--- config.mk ---
export PLATFORM = asap7
export DESIGN_NAME = serial_adder
export DESIGN_NICKNAME = d
export VERILOG_FILES = /design/src/rtl/serial_adder.sv
export SDC_FILE = /design/constraint.sdc
export NUM_CORES = 1
export LEC_CHECK = 0
export BUFFER_PORTS_ARGS = -buffer_cell BUFx2_ASAP7_75t_R
export CAP_MARGIN = 20
export CORE_MARGIN = 1.2
export CORE_UTILIZATION = 45
export CORNER = WC
export CTS_BUF_LIST = BUFx8_ASAP7_75t_R
export CTS_CLUSTER_DIAMETER = 10
export DETAILED_ROUTE_END_ITERATION = 6
export PLACE_DENSITY = 0.77
export RECOVER_POWER = 25
export SKIP_CTS_REPAIR_TIMING = 1
export SYNTH_ARGS = -nofsm -noshare
export SYNTH_HDL_FRONTEND = slang
export SYNTH_SLANG_ARGS = --single-unit
--- constraint.sdc ---
# times in ps, capacitances in fF
create_clock -name clk -period 410 [get_ports clk]
set_clock_uncertainty 10 [all_clocks]
set_input_delay 41 -clock clk [delete_from_list [all_inputs] [get_ports clk]]
set_output_delay 41 -clock clk [all_outputs]
set_load 5 [all_outputs]
--- src/rtl/serial_adder.sv ---
// rtl/serial_adder.sv - bit-serial WIDTH-bit adder, one full-adder slice reused per clock
// Optional subtract mode: define SERIAL_ADDER_SUB_EN.
module serial_adder #(
  parameter int WIDTH = 8
) (
  input  logic             clk,
  input  logic             rst_n,
  input  logic             start,
  input  logic [WIDTH-1:0] a,
  input  logic [WIDTH-1:0] b,
  input  logic             cin,
`ifdef SERIAL_ADDER_SUB_EN
  input  logic             sub,
`endif
  output logic             busy,
  output logic             done,
  output logic [WIDTH-1:0] sum,
  output logic             cout,
  output logic             ovf
);

  localparam int CW = $clog2(WIDTH + 1);
  localparam logic [CW-1:0] LAST = CW'(WIDTH - 1);

  typedef enum logic [1:0] {IDLE, RUN, DONE} state_t;

  state_t           state, state_nxt;
  logic [WIDTH-1:0] shift_a, shift_b;
  logic             carry;
  logic [CW-1:0]    cnt;
  logic             accept, last, bit_s, bit_c;
  logic [WIDTH-1:0] load_b;
  logic             load_c;

  assign accept = start && (state != RUN);
  assign last   = (state == RUN) && (cnt == LAST);
  assign bit_s  = shift_a[0] ^ shift_b[0] ^ carry;
  assign bit_c  = (shift_a[0] & shift_b[0]) | (shift_a[0] & carry) | (shift_b[0] & carry);

`ifdef SERIAL_ADDER_SUB_EN
  // a - b computed as a + ~b + 1
  assign load_b = sub ? ~b : b;
  assign load_c = sub | cin;
`else
  assign load_b = b;
  assign load_c = cin;
`endif

  always_ff @(posedge clk or negedge rst_n) begin
    if (!rst_n) state <= IDLE;
    else        state <= state_nxt;
  end

  always_comb begin
    state_nxt = state;
    case (state)
      IDLE:    state_nxt = accept ? RUN : IDLE;
      RUN:     state_nxt = last ? DONE : RUN;
      DONE:    state_nxt = accept ? RUN : IDLE;
      default: state_nxt = IDLE;
    endcase
  end

  always_comb begin
    busy = (state == RUN);
    done = (state == DONE);
  end

  // Result bits fill shift_a from the top as operand bits leave the bottom.
  always_ff @(posedge clk or negedge rst_n) begin
    if (!rst_n) begin
      shift_a <= '0;
      shift_b <= '0;
      carry   <= 1'b0;
      cnt     <= '0;
      sum     <= '0;
      cout    <= 1'b0;
      ovf     <= 1'b0;
    end else if (accept) begin
      shift_a <= a;
      shift_b <= load_b;
      carry   <= load_c;
      cnt     <= '0;
    end else if (state == RUN) begin
      shift_a <= {bit_s, shift_a[WIDTH-1:1]};
      shift_b <= {1'b0, shift_b[WIDTH-1:1]};
      carry   <= bit_c;
      cnt     <= cnt + CW'(1);
      if (last) begin
        sum  <= {bit_s, shift_a[WIDTH-1:1]};
        cout <= bit_c;
        ovf  <= bit_c ^ carry;
      end
    end
  end

endmodule

# Yosys cells after proc, flatten, opt, wreduce, memory -nomap -nowiden
# Cells that the tools add are included.
[word_totals] reg_bits=33
[classes] n_mux=11 n_bitwise=9 n_reduce_logical=6 n_addsub=1 n_eq_ne=4
[op_table] op="8-bit 2-to-1 mux" n=4
[op_table] op="4-bit 2-to-1 mux" n=2
[op_table] op="4-bit by 1-bit adder with 4-bit output (second input constant)" n=1
[op_table] op="4-bit by 3-bit == test with 1-bit output (second input constant)" n=1
[op_table] op="2-bit one-hot mux with 2 select lines" n=1
[op_table] op="1-bit bitwise AND" n=3
[op_table] op="1-bit 2-to-1 mux" n=3
[op_table] op="3-bit AND reduction" n=1
[op_table] op="1-bit bitwise XOR" n=3
[op_table] op="2-bit by 1-bit == test with 1-bit output (second input constant)" n=1
[op_table] op="2-bit == test (second input constant)" n=1
[op_table] op="1-bit logical AND" n=2
[op_table] op="2-bit zero test" n=1
[op_table] op="2-bit 2-to-1 mux" n=1
[op_table] op="2-bit by 1-bit != test with 1-bit output (second input constant)" n=1
[op_table] op="1-bit bitwise OR" n=2
[op_table] op="2-bit nonzero test" n=1
[op_table] op="2-bit OR reduction" n=1
[op_table] op="1-bit inverter" n=1

# Depth between registers and ports, before layout
# Gate-level depths: netlist of the first run.
[logic_depth] ltp_word=5 ltp_mapped=5 depth_no_buf=5

# Worst setup path before layout of the first run
# Ideal clock, no wire load.
[synth_path] kind="flip-flop to flip-flop" from="register cnt[1]" to="register cout" stages_incl_launch_ff=5 path_slack_ps=61.7 t_arrival_ps=301.2 cell_sequence="DFFASRHQNx1 OR3x1 OR4x1 BUFx6f AOI21x1"
[synth_between] elab_chain_len=3
[synth_lines] element="start, declared" line_no="30" source="logic [CW-1:0] cnt;"
[synth_lines] element="start signal, assigned" line_no="88" source="cnt <= cnt + CW'(1);"
[synth_lines] element="4-bit by 3-bit == test with 1-bit output" line_no="36" source="assign last = (state == RUN) && (cnt == LAST);"
[synth_lines] element="1-bit logical AND" line_no="36"
[synth_lines] element="3-bit AND reduction (no source line)"
[synth_lines] element="end signal, assigned" line_no="91" source="cout <= bit_c;"
[synth_lines] element="end, declared" line_no="18" source="output logic cout,"
# Every way passes these cells.
# A chain may end at the register's enable or synchronous reset.

# Worst setup path in the final report of the first run
[layout_path] from="register state[0]" to="output port busy"
[layout_between] elab_chain_len=1
[layout_lines] element="start, declared" line_no="27" source="state_t state, state_nxt;"
[layout_lines] element="start signal, assigned" line_no="51" source="else state <= state_nxt;"
[layout_lines] element="2-bit by 1-bit == test with 1-bit output" line_no="65" source="busy = (state == RUN);"
[layout_lines] element="end, declared" line_no="15" source="output logic busy,"
# Every way passes these cells.

==> results.tsv, run 1 <==
metric	value	unit
outcome	finished, final reports clean	
max-slew violations	0	
Post-synth top cells	INVx1, DFFASRHQNx1, NOR2x1	
clk slew on worst S/H paths	21	ps
Tcrit/Tclk final	0.909	
critical path class	reg2out	
worst hold margin	7.06	ps
Crit path arrival time	322	ps
biggest area consumer among synthesized cells	DFFASRHQNx1	
Hold Vio Cnt, Final	0	
layout cell share with drive strength beyond 1	0.309	
Yosys warnings	1	
TritonCTS Buffers	5	
syn_area_per_cell	0.146	µm²
relative slew slack	0.315	
CP Data Required Time	359	ps
CTS root buffer	BUFx8	
Synth top area share	0.482	
largest net degree at the start of global routing	34	
area of the die	99.8	µm²
Chip Height	9.99	µm
Post-synth top flop	DFFASRHQNx1	
Tmin final	373	ps
row count	27	
Cells after Synth	178	
maximum root-to-sink buffer count	2	
pre-CTS worst setup slack	49.6	ps
# setup viols final	0	
Total GRT Usage	0.0614	
DR iter-0 viols	70	
antenna cell count	0	
ranking of synthesized cells by area	DFFASRHQNx1, AO221x1, OA21x2	
Synth Cell Area	25.9	µm²
final worst slack	37.2	ps
most common cell in the synthesized netlist	INVx1	
grt ovf	0	
post-synth cell types	26	
Cell Pwr Density	13400	nW/µm²
Hold Crit Class	in2async	
clock insertion delay at the later pin of the skew report	67	ps
buffers added on ports	31	
initial core utilization	0.474	
GP Congestion	0.530	
drt pass-1 iters	4	
routed len/inst	1.58	µm
post-synthesis register bit count	33	
P_leak	267	nW
final wirelength	470	µm
setup TNS	0	ps
Crit Path Max Fanout	11	
Max-Cap Viols	0	
worst slew pin tran	219	ps
Layout Nets	263	
Vias	1851	
maximum vdd drop	3.00	mV
Via density	6.23	
asr flop ratio synth	1.00	
H-tree lvl count	2	
Fill cells	298	
core area	54.7	µm²
Die Wd	9.99	µm
RSZ-0062 raised after global routing	no	
highest clock rate	2680	MHz
Seq/Total Area, Yosys	0.482	
vias in the first global route	1790	
DRC	0	
Worst setup SP type	flip-flop	
Antenna Violating Nets Remaining	0	
CTS tree	done	
CTS Sinks	33	
HPWL Detailed	343	µm
I/O Pins	32	
Setup crit end kind	output pin	
Area growth, synth to finish	22.8	%
first-pass GRT wire length	792	µm
post-route core utilization	0.582	
[stage by stage]
stage | cell area, µm² | power, W | instances
floorplan | 27.3 | 0.000330 | 210
global placement | 30.7 | 0.000362 | 289
detailed placement | 30.7 | 0.000366 | 289
CTS | 31.8 | 0.000427 | 297
global route | 31.8 | 0.000445 | 297
finish | 31.8 | 0.000427 | 297
[flip-flops by register name, summed over array words and instances (netlist names)]
register and count:
shift_a 8, shift_b 8, sum 8, cnt 4, state 2, carry 1
cout 1, ovf 1
[logic make-up (layout without fill, tap and decap cells)]
logic type	after synthesis	after routing	share of synthesized area
buf+inv	54	87	0.114
compound gates	52	52	0.248
simple gates	35	35	0.134
flops	33	33	0.482
xor+xnor	2	2	0.0124
fa+ha+maj	1	1	0.00787
other cells	1	33	0.00169
[layer usage]
metal	vias to the layer above	global-route usage	routed length [µm]
M2	1027	0.130	178
M6	0	0	0
M4	18	0.0237	46
M7	-	0	0
M5	0	0.0170	16
M3	108	0.127	228
M1	698	-	-
[cell usage in the layout, fill, tap and decap left out, drive strengths merged]
| cell | instances |
|---|---|
| AOI21 | 11 |
| AO21 | 3 |
| AND2 | 1 |
| AND5 | 10 |
| OA31 | 1 |
| AO221 | 16 |
| NOR2 | 17 |
| AND4 | 1 |
| AND3 | 1 |
| XNOR2 | 2 |
| OA21 | 16 |
| AO31 | 1 |
| DFFASRHQN | 33 |
| BUF | 47 |
| OR4 | 1 |
| TIEHI | 33 |
| AO32 | 1 |
| OR3 | 1 |
| NAND2 | 2 |
| FA | 1 |
| OA211 | 2 |
| INV | 40 |
| NOR3 | 1 |
| OAI21 | 1 |
[final timing paths]
kind	startpoint	end	slack [ps]	cells after the start
max	state[0]	busy	37	4
min	rst_n	sum[0]	7	1
max reg2reg	state[0]	cnt[1]	38	4
min reg2reg	sum[4]	sum[4]	74	1
max in group asynchronous	rst_n	cnt[0]	340	1
min in group clk	a[6]	shift_a[6]	24	3
[worst max-delay path, stage by stage (launching register included)]
cell and delay [ps]:
DFFASRHQNx1 105, INVx1 44, NAND2x2 40, INVx1 21
BUFx2 44
[report_power, final]
group          total [W]  internal [W]  switching (W)  leakage (nW)
logic           0.000203     0.0000977       0.000105           165
registers       0.000162      0.000132      0.0000292          83.3
clock network  0.0000617     0.0000344      0.0000273          19.3
total           0.000427      0.000265       0.000162           267
[area by class of cell]
cell class | count | area [µm²] | area share
sequential | 33 | 12.5 | 0.393
multi-input combinational | 90 | 10.5 | 0.329
timing repair buffer | 42 | 3.13 | 0.0984
inverter | 37 | 1.62 | 0.0508
tap | 54 | 1.57 | 0.0495
tie | 33 | 1.44 | 0.0453
clock buffer | 5 | 0.875 | 0.0275
clock inverter | 3 | 0.204 | 0.00641
Power figures use the tool's default switching activity.
==> run 2: changes to the inputs <==
Settings changed: CELL_PAD_IN_SITES_DETAIL_PLACEMENT set to 0, CELL_PAD_IN_SITES_GLOBAL_PLACEMENT set to 1, PLACE_DENSITY 0.77 to 0.9.
==> run 2 against run 1 <==
Against the previous run:
- critical path depth up 1
- count of clock-buffer cells in the layout unchanged
- hold slack better by 3.3 ps
- worst setup slack worse by 2.6 ps
- sequential power about the same
- first-iteration DRC count down 13%
- wire length down 1.1%
- combinational power about the same
- flip-flop and latch count unchanged
- largest power group unchanged
- clock power down 4.5%
- critical path type unchanged
- utilization down 0.35 points
- die area unchanged
==> results.tsv, run 2 (synthesized netlist as in run 1, its figures left out) <==
metric	value	unit	change
core area	54.7	µm²	unchanged
commonest non-fill, non-tap cell in the layout	INVx1		was BUFx2
setup TNS	0	ps	unchanged
Crit Path Max Fanout	19		was 11
sequential standard cell area	12.5	µm²	unchanged
TritonCTS Buffers	5		unchanged
Die Wd	9.99	µm	unchanged
Max-Cap Viols	0		unchanged
DR iter-0 viols	61		was 70
maximum root-to-sink buffer count	2		unchanged
Hold Crit Class	in2async		unchanged
initial core utilization	0.474		unchanged
clock insertion delay at the later pin of the skew report	66	ps	was 67 ps
HPWL Detailed	330	µm	was 343 µm
buffers added on ports	31		unchanged
clk slew on worst S/H paths	20	ps	was 21 ps
R2R Setup Slk	50	ps	was 38 ps
highest clock rate	2660	MHz	was 2680 MHz
CTS tree	done		unchanged
Chip Height	9.99	µm	unchanged
CTS root buffer	BUFx8		unchanged
CTS Sinks	33		unchanged
final wirelength	465	µm	was 470 µm
critical path class	reg2out		unchanged
Total GRT Usage	0.0615		was 0.0614
reg2reg end	ovf		was cnt[1]
Setup crit end kind	output pin		unchanged
H-tree lvl count	2		unchanged
routed len/inst	1.58	µm	about the same
Tcrit/Tclk final	0.916		was 0.909
worst slew pin tran	218	ps	was 219 ps
DRC	0		unchanged
Largest regs	shift_a (8), shift_b (8), sum (8)		unchanged
I/O Pins	32		unchanged
most frequent cells in the layout	INVx1, BUFx2, DFFASRHQNx1, TIEHIx1, NOR2x1		was BUFx2, INVx1, DFFASRHQNx1, TIEHIx1, NOR2x1
Via density	6.13		was 6.23
Tmin final	375	ps	was 373 ps
Area growth, synth to finish	22.0	%	was 22.8%
largest net degree at the start of global routing	34		unchanged
Layout Nets	261		was 263
Fill cells	303		was 298
grt ovf	0		unchanged
area of the die	99.8	µm²	unchanged
Crit path arrival time	324	ps	was 322 ps
vias in the first global route	1678		was 1790
drt pass-1 iters	3		was 4
antenna cell count	0		unchanged
maximum vdd drop	2.69	mV	was 3.00 mV
RSZ-0062 raised after global routing	no		unchanged
relative slew slack	0.318		was 0.315
first-pass GRT wire length	786	µm	was 792 µm
P_leak	265	nW	was 267 nW
max-slew violations	0		unchanged
Cell Pwr Density	13400	nW/µm²	about the same
Hold Vio Cnt, Final	0		unchanged
CP Data Required Time	359	ps	about the same
GP Congestion	0.525		was 0.530
outcome	finished, final reports clean		unchanged
worst hold margin	10.4	ps	was 7.06 ps
multi-input logic area	10.4	µm²	was 10.5 µm²
row count	27		unchanged
layout cell share with drive strength beyond 1	0.295		was 0.309
reg2reg start	carry		was state[0]
Vias	1808		was 1851
Worst setup SP type	flip-flop		unchanged
Worst R2R Path Depth	5		was 4
Antenna Violating Nets Remaining	0		unchanged
# setup viols final	0		unchanged
-- run 2: layer usage --
| metal | vias up | wire length (µm) | GRT usage |
|---|---|---|---|
| M7 | - | 0 | 0 |
| M6 | 0 | 0 | 0 |
| M5 | 0 | 16 | 0.0187 |
| M4 | 18 | 45 | 0.0274 |
| M3 | 94 | 220 | 0.119 |
| M2 | 1002 | 181 | 0.135 |
| M1 | 694 | - | - |
-- run 2: report_power, final --
group          leakage (nW)  switching (W)  internal [W]   total, W
sequential             83.3      0.0000284      0.000133   0.000161
clock                  18.3      0.0000252     0.0000337  0.0000589
combinational           164       0.000105     0.0000976   0.000203
-- run 2: worst max-delay path by stage --
stage               startpoint   end  slack (ps)  cells past startpoint
finish                state[0]  busy          35                      5
global route          state[0]  busy          20                      5
CTS                   state[0]  busy          35                      5
detailed placement       carry   ovf          48                      5
global placement         carry   ovf          51                      5
floorplan               cnt[1]  cout          62                      4
-- run 2: final cells by class --
type                    instances  share of cell area
well taps                      54              0.0497
flip-flops and latches         33               0.395
inverters                      37              0.0511
tie cells                      33              0.0456
clock buffers                   5              0.0276
multi-input cells              90               0.329
repair buffers                 40              0.0963
clock inverters                 3             0.00507
-- run 2: critical path, stage by stage (launching register included) --
cell and delay, ps:
DFFASRHQNx1 105, INVx1 32, NAND2x1 20, BUFx6f 40
INVx1 17, BUFx2 42
-- run 2: through the flow --
stage	instance area [µm²]	setup slack [ps]	total power, W	std cells	util
after CTS	31.7	35.3	0.000425	295	0.578
final	31.7	34.6	0.000423	295	0.578
after global routing	31.7	20.4	0.000442	295	0.578
after global placement	30.6	51.3	0.000363	287	0.560
after detailed placement	30.6	47.9	0.000366	287	0.560
after floorplan	27.3	61.7	0.000330	210	-
==> run 3: changes to the inputs <==
Settings changed: BUFFER_PORTS_ARGS -buffer_cell BUFx2_ASAP7_75t_R to unset, DONT_BUFFER_PORTS set to 1, PLACE_DENSITY 0.9 to 0.84.
==> run 3 against run 2 <==
Against the previous run:
- global-route usage down 0.34 points
- non-clock buffer count down 22
- combinational power down 7%
- design area down 4.9%
- die area unchanged
- clock power up 4.8%
- maximum frequency about the same
- largest power group unchanged
- highest routed layer unchanged
==> results.tsv, run 3 (synthesized netlist as in run 1, its figures left out) <==
metric	value	unit	change
RSZ-0062 raised after global routing	no		unchanged
Hold Vio Cnt, Final	0		unchanged
Max-Cap Viols	0		unchanged
first-pass GRT wire length	730	µm	was 786 µm
clock insertion delay at the later pin of the skew report	67	ps	was 66 ps
DRT M2 WL	174	µm	was 181 µm
final instance area	30.1	µm²	was 31.7 µm²
worst hold stages	2		
Tcrit/Tclk final	0.916		about the same
Chip Height	9.99	µm	unchanged
CTS root buffer	BUFx8		unchanged
Antenna Violating Nets Remaining	0		unchanged
Worst R2R Path Depth	3		was 5
largest net degree at the start of global routing	38		was 34
most frequent cells in the layout	INVx1, DFFASRHQNx1, TIEHIx1		was INVx1, BUFx2, DFFASRHQNx1, TIEHIx1, NOR2x1
Vias	1720		was 1808
core area	54.7	µm²	unchanged
post-route core utilization	0.550		was 0.578
CTS Sinks	33		unchanged
CP Data Required Time	359	ps	about the same
clk slew on worst S/H paths	22	ps	was 20 ps
I/O Pins	32		unchanged
Area growth, synth to finish	16.1	%	was 22.0%
wire length on M4	42	µm	was 45 µm
highest clock rate	2660	MHz	about the same
buffers added on ports	0		was 31
combinational fraction of design power	0.457		was 0.480
Cell Pwr Density	13700	nW/µm²	was 13400 nW/µm²
P_leak	244	nW	was 265 nW
Reg power frac	0.392		was 0.381
routed len/inst	1.68	µm	was 1.58 µm
Via density	6.30		was 6.13
critical path class	reg2out		unchanged
R2R Setup Slk	46	ps	was 50 ps
H-tree lvl count	2		unchanged
outcome	finished, final reports clean		unchanged
fin cells	273		was 295
drt pass-1 iters	4		was 3
Internal	0.000255	W	was 0.000264 W
M4 Track Usage GR	0.0286		was 0.0274
Layout Nets	239		was 261
placed cell area	28.3	µm²	was 30.6 µm²
commonest non-fill, non-tap cell in the layout	INVx1		unchanged
antenna cell count	0		unchanged
worst slew pin tran	219	ps	was 218 ps
TritonCTS Buffers	5		unchanged
M3 Usage GRT	0.106		was 0.119
switching part of the total	0.380		was 0.376
HPWL Detailed	323	µm	was 330 µm
Worst setup SP type	flip-flop		unchanged
Psw	0.000156	W	was 0.000159 W
row count	27		unchanged
maximum root-to-sink buffer count	2		unchanged
final wirelength	460	µm	was 465 µm
vias in the first global route	1514		was 1678
routed wl M3	222	µm	was 220 µm
maximum vdd drop	2.48	mV	was 2.69 mV
max-slew violations	0		unchanged
relative slew slack	0.317		was 0.318
pre-CTS worst setup slack	53.2	ps	was 47.9 ps
GP Congestion	0.511		was 0.525
Die Wd	9.99	µm	unchanged
Crit Path Max Fanout	13		was 19
Fill cells	325		was 303
Total GRT Usage	0.0581		was 0.0615
Crit path arrival time	324	ps	about the same
initial core utilization	0.474		unchanged
layout cell share with drive strength beyond 1	0.233		was 0.295
grt ovf	0		unchanged
GRT Max-Usage Layer	M2		unchanged
area of the die	99.8	µm²	unchanged
Hold Crit Class	in2reg		was in2async
Tmin final	375	ps	about the same
Setup crit end kind	output pin		unchanged
CTS tree	done		unchanged
setup TNS	0	ps	unchanged
DR iter-0 viols	57		was 61
# placed instances	256		was 287
M2 Usage GRT	0.129		was 0.135
Clk pwr share	0.150		was 0.139
Largest regs	shift_a (8), shift_b (8), sum (8)		unchanged
# setup viols final	0		unchanged
DRC	0		unchanged
final worst slack	34.5	ps	was 34.6 ps
[run 3: cell count changes in the layout (fill, tap and decap cells not counted)]
cell | previous run | this run
NAND2x1 | 2 | 1
BUFx5 | 1 | 0
INVx3 | 0 | 2
INVx2 | 2 | 1
NAND2x2 | 0 | 1
BUFx2 | 37 | 16
INVx1 | 38 | 37
[run 3: metrics by stage]
| step | power (W) | hold WS (ps) |
|---|---|---|
| 2_1_floorplan | 0.000330 | 2.75 |
| 3_3_place_gp | 0.000346 | 3.93 |
| 3_5_place_dp | 0.000349 | 3.69 |
| 4_1_cts | 0.000410 | -70.2 |
| 5_1_grt | 0.000428 | 0.243 |
| 6_report | 0.000411 | 0.337 |
[run 3: power by group through the flow]
stage	clock [W]	combinational [W]	sequential [W]
after floorplan	0	0.000168	0.000162
after global placement	0	0.000184	0.000162
after detailed placement	0	0.000186	0.000163
after CTS	0.0000624	0.000186	0.000161
after global routing	0.0000652	0.000199	0.000164
final	0.0000617	0.000188	0.000161
[run 3: final cells by class]
cell class / instances / area (µm²) / share of cell area
Clock buffer: 5 / 0.875 / 0.0291
Timing Repair Buffer: 18 / 1.40 / 0.0465
Multi-Input combinational cell: 90 / 10.5 / 0.348
Tie cell: 33 / 1.44 / 0.0479
Sequential cell: 33 / 12.5 / 0.415
Inverter: 37 / 1.62 / 0.0538
Clock inverter: 3 / 0.204 / 0.00678
Tap cell: 54 / 1.57 / 0.0523
[run 3: worst max-delay path, cell delays in order (launching register included)]
cell and delay [ps]:
DFFASRHQNx1 100, INVx1 38, NAND2x2 53, INVx1 24
BUFx3 40
[run 3: worst paths after layout]
check | endpoint | startpoint
setup / recovery | busy | state[0]
hold / removal | shift_b[0] | b[0]
setup reg to reg | shift_a[6] | state[1]
hold reg to reg | sum[4] | sum[4]
max in group asynchronous | cnt[3] | rst_n
min in group asynchronous | shift_b[2] | rst_n
[run 3: per-layer routing]
metal	vias to the layer above	share of wire
M1	650	-
M2	949	0.38
M3	97	0.48
M4	24	0.091
M5	0	0.046
M6	0	0
M7	-	0
